[src/rtl/uart_tx.sv]
// uart_tx: FIFO-buffered UART transmitter, 8N1 by default; define UART_TX_PARITY_EN for 8E1 framing.
// Rev 1.0
`default_nettype none

module uart_tx #(
  parameter int CLKS_PER_BIT = 217,
  parameter int FIFO_DEPTH   = 4
) (
  input  logic       i_Clk,
  input  logic       i_Rst,
  input  logic       i_TX_DV,
  input  logic [7:0] i_TX_Byte,
  output logic       o_TX_Ready,
  output logic       o_TX_Serial,
  output logic       o_TX_Active,
  output logic       o_TX_Done
);

  localparam int CNT_W = (CLKS_PER_BIT > 1) ? $clog2(CLKS_PER_BIT) : 1;
  localparam int PTR_W = (FIFO_DEPTH > 1) ? $clog2(FIFO_DEPTH) : 1;
  localparam logic [CNT_W-1:0] CNT_LAST  = CNT_W'(CLKS_PER_BIT - 1);
  localparam logic [PTR_W:0]   FIFO_FULL = (PTR_W + 1)'(FIFO_DEPTH);

  typedef enum logic [2:0] {
    IDLE   = 3'd0,
    START  = 3'd1,
    DATA   = 3'd2,
`ifdef UART_TX_PARITY_EN
    PARITY = 3'd4,
`endif
    STOP   = 3'd3
  } state_t;

  logic [7:0]       fifo_mem [FIFO_DEPTH];
  logic [PTR_W-1:0] wr_ptr;
  logic [PTR_W-1:0] rd_ptr;
  logic [PTR_W:0]   fifo_count;
  logic             fifo_full;
  logic             fifo_empty;
  logic             push;
  logic             pop;

  state_t           state;
  logic [CNT_W-1:0] bit_cnt;
  logic [2:0]       bit_idx;
  logic [7:0]       tx_shift;
  logic             bit_end;
  logic             stop_end;
`ifdef UART_TX_PARITY_EN
  logic             parity_bit;
`endif

  assign fifo_full  = (fifo_count == FIFO_FULL);
  assign fifo_empty = (fifo_count == '0);
  assign o_TX_Ready = !fifo_full;
  assign bit_end    = (bit_cnt == CNT_LAST);

  // Fullness is judged before any same-edge pop, so a write to a full FIFO is always dropped.
  assign push = i_TX_DV && !fifo_full;
  assign pop  = !fifo_empty && ((state == IDLE) || ((state == STOP) && bit_end));

  always_ff @(posedge i_Clk) begin
    if (push) begin
      fifo_mem[wr_ptr] <= i_TX_Byte;
    end
  end

  always_ff @(posedge i_Clk or posedge i_Rst) begin
    if (i_Rst) begin
      wr_ptr     <= '0;
      rd_ptr     <= '0;
      fifo_count <= '0;
    end else begin
      if (push) begin
        wr_ptr <= wr_ptr + 1'b1;
      end
      if (pop) begin
        rd_ptr <= rd_ptr + 1'b1;
      end
      case ({push, pop})
        2'b10:   fifo_count <= fifo_count + 1'b1;
        2'b01:   fifo_count <= fifo_count - 1'b1;
        default: fifo_count <= fifo_count;
      endcase
    end
  end

  // The line outputs follow the state by one cycle, so the start bit appears
  // two edges after a write into an empty FIFO and Done lands just after the stop bit.
  always_ff @(posedge i_Clk or posedge i_Rst) begin
    if (i_Rst) begin
      state       <= IDLE;
      bit_cnt     <= '0;
      bit_idx     <= '0;
      tx_shift    <= '0;
      stop_end    <= 1'b0;
      o_TX_Serial <= 1'b1;
      o_TX_Active <= 1'b0;
      o_TX_Done   <= 1'b0;
`ifdef UART_TX_PARITY_EN
      parity_bit  <= 1'b0;
`endif
    end else begin
      stop_end    <= (state == STOP) && bit_end;
      o_TX_Done   <= stop_end;
      o_TX_Active <= (state != IDLE);

      if ((state == IDLE) || bit_end) begin
        bit_cnt <= '0;
      end else begin
        bit_cnt <= bit_cnt + 1'b1;
      end

      if (pop) begin
        tx_shift <= fifo_mem[rd_ptr];
`ifdef UART_TX_PARITY_EN
        parity_bit <= ^fifo_mem[rd_ptr];
`endif
      end

      case (state)
        IDLE: begin
          o_TX_Serial <= 1'b1;
          bit_idx     <= '0;
          if (!fifo_empty) begin
            state <= START;
          end
        end
        START: begin
          o_TX_Serial <= 1'b0;
          if (bit_end) begin
            state <= DATA;
          end
        end
        DATA: begin
          o_TX_Serial <= tx_shift[0];
          if (bit_end) begin
            tx_shift <= {1'b0, tx_shift[7:1]};
            bit_idx  <= bit_idx + 3'd1;
            if (bit_idx == 3'd7) begin
`ifdef UART_TX_PARITY_EN
              state <= PARITY;
`else
              state <= STOP;
`endif
            end
          end
        end
`ifdef UART_TX_PARITY_EN
        PARITY: begin
          o_TX_Serial <= parity_bit;
          if (bit_end) begin
            state <= STOP;
          end
        end
`endif
        STOP: begin
          o_TX_Serial <= 1'b1;
          if (bit_end) begin
            state <= fifo_empty ? IDLE : START;
          end
        end
        default: begin
          o_TX_Serial <= 1'b1;
          state       <= IDLE;
        end
      endcase
    end
  end

endmodule

`default_nettype wire

[config.mk]
export PLATFORM = asap7
export DESIGN_NAME = uart_tx
export DESIGN_NICKNAME = d
export VERILOG_FILES = /design/src/rtl/uart_tx.sv
export SDC_FILE = /design/constraint.sdc
export NUM_CORES = 1
export LEC_CHECK = 0
export BUFFER_PORTS_ARGS = -buffer_cell BUFx2_ASAP7_75t_R
export CORE_UTILIZATION = 53
export CORNER = BC
export CTS_BUF_LIST = BUFx8_ASAP7_75t_R
export DETAILED_ROUTE_END_ITERATION = 6
export PLACE_DENSITY = 0.71
export SLEW_MARGIN = 40
export SYNTH_ARGS = -nofsm -noshare
export SYNTH_HDL_FRONTEND = slang
export SYNTH_SLANG_ARGS = --single-unit
[constraint.sdc]
# times in ps, capacitances in fF
create_clock -name i_Clk -period 190 [get_ports i_Clk]
set_input_delay 19 -clock i_Clk [delete_from_list [all_inputs] [get_ports i_Clk]]
set_output_delay 19 -clock i_Clk [all_outputs]
set_load 5 [all_outputs]
# == After elaboration in Yosys (flattened, before gate mapping) ==
# Memory sizes are Yosys's and may differ from the RTL's.
# Cells that the tools add are included.
# totals
reg_bits,33
latchBits,0
ramBits,32
romBits,0
inputBits,11
word_cells,62
n_memories,1
# memory_table
name,words,width,rd,rd_ports_with_merged_regs,wr,line,source
fifo_mem,4,8,1,0,1,34,logic [7:0] fifo_mem [FIFO_DEPTH];
# op_classes
add_sub_neg,6
mul,0
n_div,0
order_cmp,0
n_eq_ne,13
n_shift,0
n_mux,17
bitwise,0
n_reduce_logical,14
# op_table
op,n
two-way mux 8 bit,4
two-way mux 3 bit,6
case mux 3 bit (2 select lines),2
case mux 3 bit (4 select lines),1
inequality test 2 bit (second input constant),5
adder 8 x 1 -> 8 bit (second input constant),1
equality test 8 bit (second input constant),1
adder 3 x 1 -> 3 bit (second input constant),2
equality test 3 x 2 -> 1 bit (second input constant),2
equality test 3 bit (second input constant),2
logical NOT 3 bit,2
AND reduction 5 bit,1
adder 2 x 1 -> 2 bit (second input constant),2
nonzero test 2 bit,2
equality test 3 x 1 -> 1 bit (second input constant),1
logical AND 1 bit,3
two-way mux 1 bit,3
nonzero test 3 bit,1
subtractor 3 x 1 -> 3 bit (second input constant),1
equality test 2 x 1 -> 1 bit (second input constant),1
equality test 2 bit (second input constant),1
logical NOT 1 bit,2
logical OR 1 bit,2
case mux 1 bit (2 select lines),1
AND reduction 2 bit,1

# == Longest topological paths before layout ==
# Gate-level depths: netlist of the first run.
# depth
word_depth,7
mapped_depth,7

# == Worst setup path after synthesis of the first run ==
# OpenSTA, ideal clock, no wires.
# synth_timing
path_kind,reg2reg
startpoint,register bit_cnt[6]
endpoint,register tx_shift[7]
setup_ps,14.8
arrival_ps,182.2
required_ps,175.2
path_slack_ps,-7.0
stages_incl_launch_ff,7
n_path_buf,1
synth_period_minus_slack_ps,197.0
path_cell_list,DFFASRHQNx1 OR2x2 OR5x1 OA21x2 BUFx6f NAND2x1 AND3x2
# synth_via
elab_chain_len,7
# synth_lines
element,line,source
start: declaration,44,logic [CNT_W-1:0] bit_cnt;
start signal: assignment,111,bit_cnt <= bit_cnt + 1'b1;
equality test 8 bit *,56,assign bit_end = (bit_cnt == CNT_LAST);
logical AND 1 bit,60,assign pop = !fifo_empty && ((state == IDLE) || ((state == STOP) && bit_end));
logical OR 1 bit,60,
logical AND 1 bit,60,
two-way mux 8 bit,114,if (pop) begin
two-way mux 8 bit,137,if (bit_end) begin
two-way mux 8 bit *,121,case (state)
end signal: assignment,115,tx_shift <= fifo_mem[rd_ptr];
end signal: assignment,138,"tx_shift <= {1'b0, tx_shift[7:1]};"
end: declaration,46,logic [7:0] tx_shift;
# Every way passes the cells marked *; elsewhere a longest branch is shown, timed or not.
# A chain may end at the register's enable or synchronous reset.

# == Worst setup path in the final report of the first run ==
# layout_timing
startpoint,register bit_cnt[3]
endpoint,register bit_cnt[7]
# layout_via
elab_chain_len,3
# layout_lines
element,line,source
branches (longest 2 deep; another with adder 8 x 1 -> 8 bit),-,
two-way mux 8 bit *,108,if ((state == IDLE) || bit_end) begin
# Every way passes the cells marked *.

==> results of run 1 <==
==> cells in the final DEF, fill, tap and decap left out, drive strengths merged <==
master,instances
OR4,1
AND4,14
AND5,2
TIEHI,32
OAI21,3
OAI22,1
AND2,8
NAND2,22
INV,43
OA21,5
BUF,64
AND3,20
AO32,1
AOI21,3
XNOR2,8
OR5,1
AO21,48
NOR2,42
OR3,8
XOR2,2
OA211,10
OR2,6
DFFASRHQN,32
DFFHQN,32
AOI211,7
==> final cells by class <==
type                            instances  area (sq um)
Clock buffer                            9         1.575
Tie cell                               32         1.400
Timing Repair Buffer                   55         4.768
Tap cell                               68         1.983
Sequential cell                        64         21.46
Clock inverter                          7        0.5103
Inverter                               36         1.575
Multi-Input combinational cell        212         21.10
Fill cell                             464         30.40
==> cells by family after synthesis <==
logic type,Yosys count,share of synthesized area
simple gates,124,0.2472
compound gates,78,0.1765
flops,64,0.4689
buf+inv,55,0.07040
xor+xnor,10,0.03600
other cells,1,0.0009557
==> worst max-delay path by stage <==
stage	startpoint	to
final	bit_cnt[3]	bit_cnt[7]
after global routing	bit_cnt[3]	bit_cnt[7]
after CTS	bit_cnt[2]	bit_cnt[7]
after detailed placement	bit_cnt[2]	bit_cnt[7]
after global placement	bit_cnt[2]	tx_shift[7]
after floorplan	bit_cnt[6]	tx_shift[7]
==> stage by stage <==
stage,instances,area (sq um)
2_1_floorplan,363,47.18
3_3_place_gp,457,51.54
3_5_place_dp,457,51.54
4_1_cts,482,54.28
5_1_grt,483,54.37
6_report,483,54.37
==> worst max-delay path: cells and delay by family (launching register included) <==
| family | cells | cell delay, ps |
|---|---|---|
| and+or+nand+nor | 4 | 105 |
| xor gates and xnor gates | 1 | 10 |
| DFF | 1 | 54 |
==> routing by layer <==
layer	global-route usage	up-vias
M6	0	0
M4	0.01873	20
M5	0.03217	0
M1	-	1226
M7	0	-
M3	0.1345	124
M2	0.1979	1674
==> timing repair <==
| action | in CTS | in global routing |
|---|---|---|
| setup buffers | 0 | 1 |
| setup endpoints to repair | 0 | 3 |
| endpoints found under the hold margin | 32 | 0 |
| hold buffers | 9 | 0 |
==> synth_stat cells <==
cell	n	area share
AND3x1	19	0.036
OAI21x1	3	0.0076
NAND2x1	20	0.038
XOR2x2	2	0.0070
OR2x2	5	0.0096
BUFx2	11	0.018
OR3x1	8	0.015
OR2x4	1	0.0025
BUFx3	5	0.0096
AND4x1	14	0.031
NAND2x2	2	0.0064
DFFHQNx1	32	0.20
AO21x1	47	0.090
AND3x2	1	0.0022
BUFx4f	1	0.0025
INVx1	36	0.034
OA21x2	5	0.011
OR4x1	1	0.0022
AND2x2	8	0.015
BUFx6f	2	0.0064
AO21x2	1	0.0022
AOI211x1	7	0.027
DFFASRHQNx1	32	0.27
NOR2x1	42	0.080
TIEHIx1	1	0.00096
AO32x1	1	0.0025
OA211x2	10	0.025
OR5x1	1	0.0025
AND5x1	2	0.0051
AOI21x1	3	0.0076
OAI22x1	1	0.0032
XNOR2x1	3	0.011
XNOR2x2	5	0.018
==> power by group through the flow <==
stage / registers (uW) / clock network, uW / logic (uW)
2_1_floorplan: 845 / 0 / 512
3_3_place_gp: 836 / 0 / 608
3_5_place_dp: 837 / 0 / 613
4_1_cts: 825 / 441 / 621
5_1_grt: 833 / 456 / 650
6_report: 825 / 438 / 620
==> sequential cells by signal (all words and copies together), names as in the netlist <==
register and count:
fifo_mem 32, o_TX_Done 1, bit_idx 3, rd_ptr 2, o_TX_Active 1, o_TX_Serial 1
fifo_count 3, bit_cnt 8, wr_ptr 2, tx_shift 8, stop_end 1, state 2
==> metrics list, run 1 <==
- Max-cap violations in this run came to 0.
* Pin count of the biggest net entering global routing: 35
- The mapped netlist covers 45.77 sq um.
* Switching share of power: 0.3208
* Total GRT Usage: 0.07727
- Cells on worst reg2reg path: 5
- For this run, the share of the core covered by cells in the final layout is 0.6414.
* Worst-skew pair later-pin latency: 40 ps
- Result of the run: finished clean
- The analysis attributes to net switching a power of 604.1 uW.
- Starting utilization of the core area: 0.5399
- Once detail routing completed, the nets flagged for antenna violations numbered 0.
- Number of buffers created by CTS: 9
- Arrival time at the worst endpoint: 210 ps
- Global-route wire length before repair: 1228 um
- STA puts the critical path data required time at 216 ps.
- Internal power: 1279 uW
- Detailed-route wire length per cell: 1.571 um
* H-tree levels: 3
- Kind of start point of the critical path: flip-flop
- The worst pin sits at a relative slew slack of 0.7595.
- Routability congestion estimate: 0.5674
- Counting every instance in the synthesized netlist gives 332.
- Row generation in the floorplan step produced 34 rows.
* CTS max path bufs: 2
- Wire length the detailed router placed on M2: 325 um
- For this run, the number of Yosys warnings is 1.
- Using the TritonRoute via totals, the vias-per-cell ratio works out to 6.302.
- Number of flip-flops and latches in the synthesized netlist: 64
- The count of final max-slew check failures came to 0.
* CTS tree: done
* Clock period minus worst slack: 183.7 ps
- FF-to-FF Start: bit_cnt[3]
* Placement-stage worst setup slack: 5.061 ps
- The area growth from synthesis to layout is 18.79%.
* Share of final-layout standard cells stronger than drive strength 1: 0.2675
- Portion of the clock cycle consumed by the worst path in the final layout: 0.9670
- STA classifies the critical path endpoint as a flip-flop.
- Total power: 1883 uW
* Diode insertion count for antenna repair: 0
* Maximum cell stage delay along the critical path: 54 ps
- The analysis attributes to cell leakage a power of 0.03198 uW.
* Via count of the first global-routing pass: 2,681
- After clock tree synthesis, the clock-pin slew on the worst setup and hold paths is 12 ps.
* Worst clock skew: 2.574 ps
- For this design, the slowest cell found on the critical path is DFFASRHQNx1.
- Via Count: 3,044
- For the final routed database, the setup TNS stands at 0 ps.
- IO Pins: 15
* Number of clock sinks seen by CTS: 64
- Peak supply drop: 8.756 mV
- Routed Wire Length: 759 um
* Final setup slack of the worst path: 6.275 ps
* Mean cell area of the mapped netlist: 0.1379 sq um
* Number of input and output port buffers inserted: 14
- Setup repair after global routing left no endpoint under its margin.
- Hold Fails Final Rpt: 0
- Category of the most critical setup path: flip-flop to flip-flop
- CTS placed an instance of BUFx8 at the clock tree root.
* First-pass iteration count of the detailed router: 4
* # nets final: 421
- Slew of the pin with the lowest slew margin: 76.96 ps
- # setup viols final: 0
- Core Box Area: 84.77 sq um
* Ordered list of cells on the worst path: OR4x1 > OR2x2 > OR3x1 > XNOR2x1 > AND2x2
- Maximum clock rate: 5.443 GHz
* Relative contribution of sequential cells to total power: 0.438
* Flop-to-flop setup slack: 6 ps
- Summed over all nets, wire length on M4 after detailed routing comes to 55 um.
- Share of total power in combinational logic: 0.329
- The worst hold path belongs to the class input port to asynchronous set/reset pin.
* Total Die Area: 127.5 sq um
- Wire segments on M3 add up to 358 um in the final route.
- After the first detailed-routing iteration, the DRC count stood at 115.
- Of all nets on the critical path, the largest fanout is 5.
- Grt total ovfl: 0
* Destination of the worst register-to-register timing path: bit_cnt[7]
- CTS resizes: 0
- Counting distinct cell types in the post-synthesis netlist gives 33.
- After detailed routing, the number of remaining DRC violations is 0.
- Once detailed placement completed, the half-perimeter wirelength came to 540.1 um.
- Hold is met by 6.475 ps.
* Vertical die dimension: 11.29 um
- Top routing layer in use: M5
- Of the total power, the clock network draws 0.233.
- Sequential area share after synthesis: 0.4689
- Pwr Density: 34,630 mW/mm^2
- Die X: 11.29 um
(Power assumes the default switching activity.)
==> run 2: changes to the inputs <==
--- a/config.mk
+++ b/config.mk
@@ -10,7 +10,7 @@
 export CORNER = BC
 export CTS_BUF_LIST = BUFx8_ASAP7_75t_R
 export DETAILED_ROUTE_END_ITERATION = 6
-export PLACE_DENSITY = 0.71
+export PLACE_DENSITY_LB_ADDON = 0.25
 export SLEW_MARGIN = 40
 export SYNTH_ARGS = -nofsm -noshare
 export SYNTH_HDL_FRONTEND = slang
==> run 2 against run 1 <==
Against the previous run:
- global-route usage increased by 0.14 points
- clock power about the same
- wire length decreased by 0.92%
- core utilization increased by 0.22 points
- count of clock-buffer cells in the layout increased by 1
- total power increased by 0.33%
- largest cell class unchanged
- die area unchanged
- critical path type unchanged
- combinational power increased by 1%
- hold slack got worse by 1.0 ps
- clock skew about the same
- non-clock buffer count increased by 2
==> metrics list, run 2 (synthesis results as in run 1) <==
* Destination of the worst register-to-register timing path: tx_shift[7]
- The count of maximum capacitance violations was 0 (unchanged).
- The number of primary I/O pins came to 15 (unchanged).
- Maximum clock rate: 5.266 GHz (-3.2%)
* Hold Fails Final Rpt: 0 (unchanged)
* Worst-skew pair later-pin latency: 40 ps (about the same)
- Number of clock sinks seen by CTS: 64 (unchanged)
* Kind of start point of the critical path: flip-flop
- Arrival time at the worst endpoint: 215 ps (+6 ps)
- Static leakage: 0.03223 uW (+0.77%)
- The setup slack after placement is -1.271 ps (-6.332 ps).
* # setup viols final: 0 (unchanged)
- Number of buffers created by CTS: 9 (unchanged)
- CTS root buf: BUFx8
- Global-route wire length before repair: 1273 um (+3.7%)
* Total Die Area: 127.5 sq um (unchanged)
- Cells on worst reg2reg path: 6 (+1)
- Clock Pin Slew Worst Setup and Hold Paths: 12 ps (about the same)
- Leaving out fill and tap cells, the most frequent cell in the layout is AO21x1.
* Fill count: 462 (-0.43%)
- The critical path starts at bit_cnt[7].
- Flop-to-flop setup slack: 0.1 ps (-6 ps)
- The core area was 84.77 sq um (unchanged).
- Grt total ovfl: 0 (unchanged)
- The share of the clock period used by the worst path after layout is 0.9994 (+0.03245).
* Finished layout cell area: 54.56 sq um (+0.35%)
* Largest delay share family, worst path: simple AND/OR/NAND/NOR gates
- The count of input and output buffers is 14 (unchanged).
- The total wirelength of the detailed-routed design came to 752 um (-0.92%).
* H-tree levels: 3 (unchanged)
* First-pass iteration count of the detailed router: 3 (-1)
- The minimum clock period after layout came to 189.9 ps (+6.166 ps).
- The number of antenna repair diodes was 0 (unchanged).
* Worst min-delay path category: input port to asynchronous set/reset pin
- Ordered list of cells on the worst path: OR2x2 > OR5x1 > OA21x2 > BUFx6f > NAND2x2 > AND3x2
- The global-route usage over all layers came to 0.07863 (+0.001355).
- CTS max path bufs: 2 (unchanged)
- Vertical die dimension: 11.29 um (unchanged)
- The worst setup skew after layout was 2.623 ps (+0.04868 ps).
- Synthesis-to-finish area growth: 19.21%
- Routability congestion estimate: 0.5504 (-3.0%)
- Worst path bufs/invs: 1 (+1)
- The average detailed-routed wire length per instance was 1.551 um (-1.3%).
* Crit path capture: tx_shift[7]
- The count of final max-slew check failures came to 0 (unchanged).
* Die X: 11.29 um (unchanged)
- The detailed-placement wirelength estimate is 548.1 um (+1.5%).
* Share of final-layout standard cells stronger than drive strength 1: 0.2686 (+0.001115)
* Flip-flop count of the largest register, all copies and words added: 32 (unchanged)
- DRC viols: 0 (unchanged)
- More flip-flops sit in one register than any other, and that register is fifo_mem.
- Leading registers by flop count: fifo_mem (32), bit_cnt (8), tx_shift (8)
- Slew headroom: 0.7827 (+0.02319)
- The final net count came to 423 (+0.48%).
- Via/cell ratio: 6.221 (-1.3%)
- Commonest cells after routing, fill and taps aside: 47 x AO21x1, 41 x NOR2x1, 39 x INVx1
- Final setup slack of the worst path: 0.1092 ps (-6.166 ps)
- The worst register-to-register path begins at bit_cnt[7].
- The power per standard cell area was 34,630 mW/mm^2 (about the same).
* DP Area: 51.66 sq um (+0.23%)
- Setup repair after global routing could not meet its margin everywhere.
- The starting DRC count in detailed routing is 105 (-8.7%).
* Via count of the first global-routing pass: 2,831 (+5.6%)
- Number of nets with antenna violations after routing: 0 (unchanged)
- Pin count of the biggest net entering global routing: 35 (unchanged)
- The worst setup path is of the flip-flop to flip-flop kind.
- Number of cells on the critical path: 6 (+1)
- Result of the run: finished clean
- Peak supply drop: 8.975 mV (+2.5%)
- The critical-path maximum fanout is 8 (+3).
- The actual transition at the worst max-transition pin came to 69.54 ps (-7.420 ps).
- Among all stages on the critical path, the largest delay is contributed by DFFASRHQNx1.
* Share of the core filled with cells in the final layout: 0.6436 (+0.002236)
- Starting utilization of the core area: 0.5399 (unchanged)
- Critical Path RT: 215 ps (about the same)
- The worst setup path is captured at a flip-flop.
- Maximum cell stage delay along the critical path: 42 ps (-11 ps)
* Count of standard-cell rows: 34 (unchanged)
- The detailed-route via count is 3,017 (-0.89%).
- TritonCTS built the clock tree.
[run 2: cell count changes in the layout (fill, tap and decap cells not counted)]
cell     before  now
INVx1        37   39
INVx4         1    0
BUFx6f        5    4
INVx2         1    0
NAND2x1      20   19
BUFx3        27   30
BUFx8         9   10
INVx5         1    0
NAND2x2       2    3
[run 2: repair_timing]
item                                    4_1_cts  5_1_grt
resized for setup                             0        1
setup buffers                                 1        0
pin swaps                                     0        0
hold buffers                                  9        0
endpoints found under the setup margin        7        7
endpoints found under the hold margin        32        0
[run 2: worst reg2reg max path: stages (launching register included)]
cell and delay (ps):
DFFASRHQNx1 42, OR2x2 19, OR5x1 35, OA21x2 28, BUFx6f 21, NAND2x2 9, AND3x2 21
[run 2: layer usage]
metal	vias to the layer above	part of all wire	global-route usage	wire length, um
M4	16	0.076	0.02389	57
M7	-	0	0	0
M5	0	0.016	0.01944	12
M6	0	0	0	0
M2	1660	0.42	0.1894	314
M1	1230	-	-	-
M3	111	0.49	0.1522	367
[run 2: worst min path at each step]
stage | startpoint | to | depth (start not counted)
6_report | i_Rst | tx_shift[6] | 3
5_1_grt | i_Rst | tx_shift[6] | 3
4_1_cts | i_Rst | tx_shift[6] | 3
3_5_place_dp | stop_end | o_TX_Done | 1
3_3_place_gp | stop_end | o_TX_Done | 1
2_1_floorplan | i_TX_Byte[6] | fifo_mem[0][6] | 1
[run 2: power by group]
| part | internal, uW | switching [uW] |
|---|---|---|
| logic | 329 | 297 |
| registers | 719 | 104 |
| clock network | 248 | 191 |
[run 2: layout make-up]
cell class,count,area [sq um],area share
Clock inverter,6,0.3499,0.006414
Inverter,36,1.575,0.02886
Sequential cell,64,21.46,0.3934
Tap cell,68,1.983,0.03634
Clock buffer,10,1.750,0.03207
Multi-Input combinational cell,212,21.16,0.3878
Tie cell,32,1.400,0.02565
Timing Repair Buffer,57,4.884,0.08952
[run 2: metrics by stage]
stage / total power [uW] / std cells / hold slack [ps] / TNS (ps)
after global placement: 1442 / 459 / 30.85 / 0
after global routing: 1948 / 485 / 5.391 / -22.81
final: 1889 / 485 / 5.455 / 0
after CTS: 1892 / 485 / 6.224 / 0
after detailed placement: 1449 / 459 / 31.46 / -1.271
after floorplan: 1357 / 363 / 22.58 / -9.561
==> run 3: changes to the inputs <==
--- a/config.mk
+++ b/config.mk
@@ -11,6 +11,7 @@
 export CTS_BUF_LIST = BUFx8_ASAP7_75t_R
 export DETAILED_ROUTE_END_ITERATION = 6
 export PLACE_DENSITY_LB_ADDON = 0.25
+export RECOVER_POWER = 25
 export SLEW_MARGIN = 40
 export SYNTH_ARGS = -nofsm -noshare
 export SYNTH_HDL_FRONTEND = slang
==> run 3 against run 2 <==
Against the previous run:
- sequential share of layout area about the same
- design area hardly changed
- clock power hardly changed
- register-to-register slack about the same
- via count about the same
- hold slack got worse by 0.35 ps
- critical path depth is the same
- total power about the same
- clock skew is essentially flat
- core utilization about the same
- critical endpoint unchanged
==> metrics list, run 3 (synthesis results as in run 1) <==
- The worst register-to-register path begins at bit_cnt[7].
- The count of maximum capacitance violations came to 0 (unchanged).
- The cell count after placement was 459 (unchanged).
- CTS max path bufs: 2 (unchanged)
- Total GRT Usage: 0.07863 (unchanged)
- The routability congestion estimate was 0.5504 (unchanged).
- Crit Path Max Fanout: 8 (unchanged)
- Number of buffers created by CTS: 9 (unchanged)
* Switching share of power: 0.3140 (about the same)
- Hold Fails Final Rpt: 0 (unchanged)
* H-tree levels: 3 (unchanged)
* Pin count of the biggest net entering global routing: 35 (unchanged)
- The tightest slew margin relative to the limit is 0.7876 (+0.004899).
- TritonCTS built the clock tree.
* Number of nets with antenna violations after routing: 0 (unchanged)
* Largest register by flop count: fifo_mem
- The worst setup path is of the flip-flop to flip-flop kind.
- The share of the clock period used by the worst path after layout is 0.9994 (about the same).
- Result of the run: finished clean
* Starting utilization of the core area: 0.5399 (unchanged)
- Clock period minus worst slack: 189.9 ps (+0.001082 ps)
- The largest registers in the layout are fifo_mem (32), bit_cnt (8), tx_shift (8).
- Slew of the pin with the lowest slew margin: 67.97 ps (-1.568 ps)
- The number of DRC violations after detailed routing came to 0 (unchanged).
* CTS root buf: BUFx8
- Critical Path RT: 215 ps (about the same)
- Clock Pin Slew Worst Setup and Hold Paths: 12 ps (about the same)
- Vertical die dimension: 11.29 um (unchanged)
- Routed Wire Length: 754 um (+0.27%)
- The number of antenna repair diodes came to 0 (unchanged).
* Relative contribution of sequential cells to total power: 0.436 (about the same)
- Via/cell ratio: 6.216 (about the same)
- Worst clock skew: 2.634 ps (+0.01079 ps)
* Max-slew violations: 0 (unchanged)
- The library cell used most frequently in the layout, excluding fill and tap cells, is AO21x1.
- The share of cells above drive strength 1 is 0.2686 (unchanged).
- The width of the chip is 11.29 um (unchanged).
- HPWL Detailed: 548.1 um (unchanged)
* Number of standard cells in the layout, taps in and fillers out: 485 (unchanged)
* Static leakage: 0.03219 uW (-0.13%)
* Unrepaired setup endpoints after global routing: true
- Total Die Area: 127.5 sq um (unchanged)
- The highest clock rate is 5.266 GHz (about the same).
- Arrival time at the worst endpoint: 215 ps (about the same)
- The synthesis-to-layout area growth was 19.15% (about the same).
* Worst Setup End Kind: flip-flop
- The sum of overflow across all layers after global routing was 0 (unchanged).
- The worst hold slack after final layout is 5.103 ps (-0.3519 ps).
- The share of power burned in combinational logic is 0.331 (about the same).
* Count of standard-cell rows: 34 (unchanged)
* Global-route wire length before repair: 1273 um (unchanged)
- Worst-skew pair later-pin latency: 40 ps (about the same)
* Number of input and output port buffers inserted: 14 (unchanged)
- The power consumption is 1889 uW (about the same).
- The number of failing setup endpoints in the final timing report was 0 (unchanged).
- Pwr Density: 34,650 mW/mm^2 (about the same)
* # nets final: 423 (unchanged)
* DRC marker count from the first detailed-route iteration: 92 (-12%)
* Via Count: 3,015 (-0.066%)
* Clock share of power: 0.233 (about the same)
- The average detailed-routed wire length per instance is 1.555 um (+0.27%).
* Number of clock sinks seen by CTS: 64 (unchanged)
- Commonest cells after routing, fill and taps aside: 47 x AO21x1, 41 x NOR2x1, 39 x INVx1
* Switching power of the nets: 593.3 uW (about the same)
* Via count of the first global-routing pass: 2,831 (unchanged)
- The worst setup path is launched from a flip-flop.
- The number of primary I/O pins is 15 (unchanged).
- The core area came to 84.77 sq um (unchanged).
* Peak supply drop: 8.975 mV (about the same)
* Internal power: 1296 uW (about the same)
- The flip-flop count of the largest register, all copies and words added came to 32 (unchanged).
- The critical path starts at bit_cnt[7].
- The min-delay analysis places its worst path in the category input port to asynchronous set/reset pin.
* First-pass iteration count of the detailed router: 3 (unchanged)
[run 3: changes by cell type in the layout (fill, tap and decap cells not counted)]
cell / previous run / this run
BUFx2: 23 / 25
BUFx3: 30 / 28
[run 3: path summary, 6_finish.rpt]
check                                       to  slack, ps  cells after the start
max in group asynchronous           bit_cnt[3]        130                      4
worst min-delay path               tx_shift[6]          5                      3
worst min register to register       o_TX_Done         31                      1
worst max-delay path               tx_shift[7]        0.1                      6
min in group i_Clk              fifo_mem[0][4]          8                      3
worst max register to register     tx_shift[7]        0.1                      6
[run 3: power by group through the flow]
stage	Sequential (uW)	Combinational, uW	Clock (uW)
finish	823	626	440
global route	832	657	459
CTS	824	626	442
detailed placement	841	608	0
global placement	840	602	0
floorplan	845	512	0
[run 3: area by class of cell]
| cell class | count | area [sq um] |
|---|---|---|
| Inverter | 36 | 1.575 |
| Sequential cell | 64 | 21.46 |
| Tap cell | 68 | 1.983 |
| Multi-Input combinational cell | 212 | 21.16 |
| Fill cell | 464 | 30.24 |
| Clock buffer | 10 | 1.750 |
| Timing Repair Buffer | 57 | 4.855 |
| Clock inverter | 6 | 0.3499 |
| Tie cell | 32 | 1.400 |
[run 3: metal layers]
layer	global-route usage	wire [um]	vias up
M1	-	-	1230
M2	0.1894	314	1655
M3	0.1522	369	114
M4	0.02389	58	16
M5	0.01944	12	0
M6	0	0	0
M7	0	0	-
[run 3: timing repair]
item / 4_1_cts / 5_1_grt
hold endpoints to repair: 32 / 0
setup buffers: 1 / 0
hold buffers: 9 / 0
resized for setup: 0 / 1
setup endpoints to repair: 7 / 7
[run 3: through the flow]
stage / setup WS, ps / area [sq um] / setup TNS, ps / util
4_1_cts: 1.139 / 54.50 / 0 / 0.6429
3_5_place_dp: -1.271 / 51.66 / -1.271 / 0.6094
2_1_floorplan: -5.697 / 47.18 / -9.561 / -
5_1_grt: -4.187 / 54.53 / -22.81 / 0.6433
6_report: 0.1082 / 54.53 / 0 / 0.6433
3_3_place_gp: 1.069 / 51.66 / 0 / 0.6094
[run 3: worst max-delay path, stage by stage, from the launching register on]
cell and delay, ps:
DFFASRHQNx1 42, OR2x2 19, OR5x1 35, OA21x2 28, BUFx6f 20, NAND2x2 8, AND3x2 21
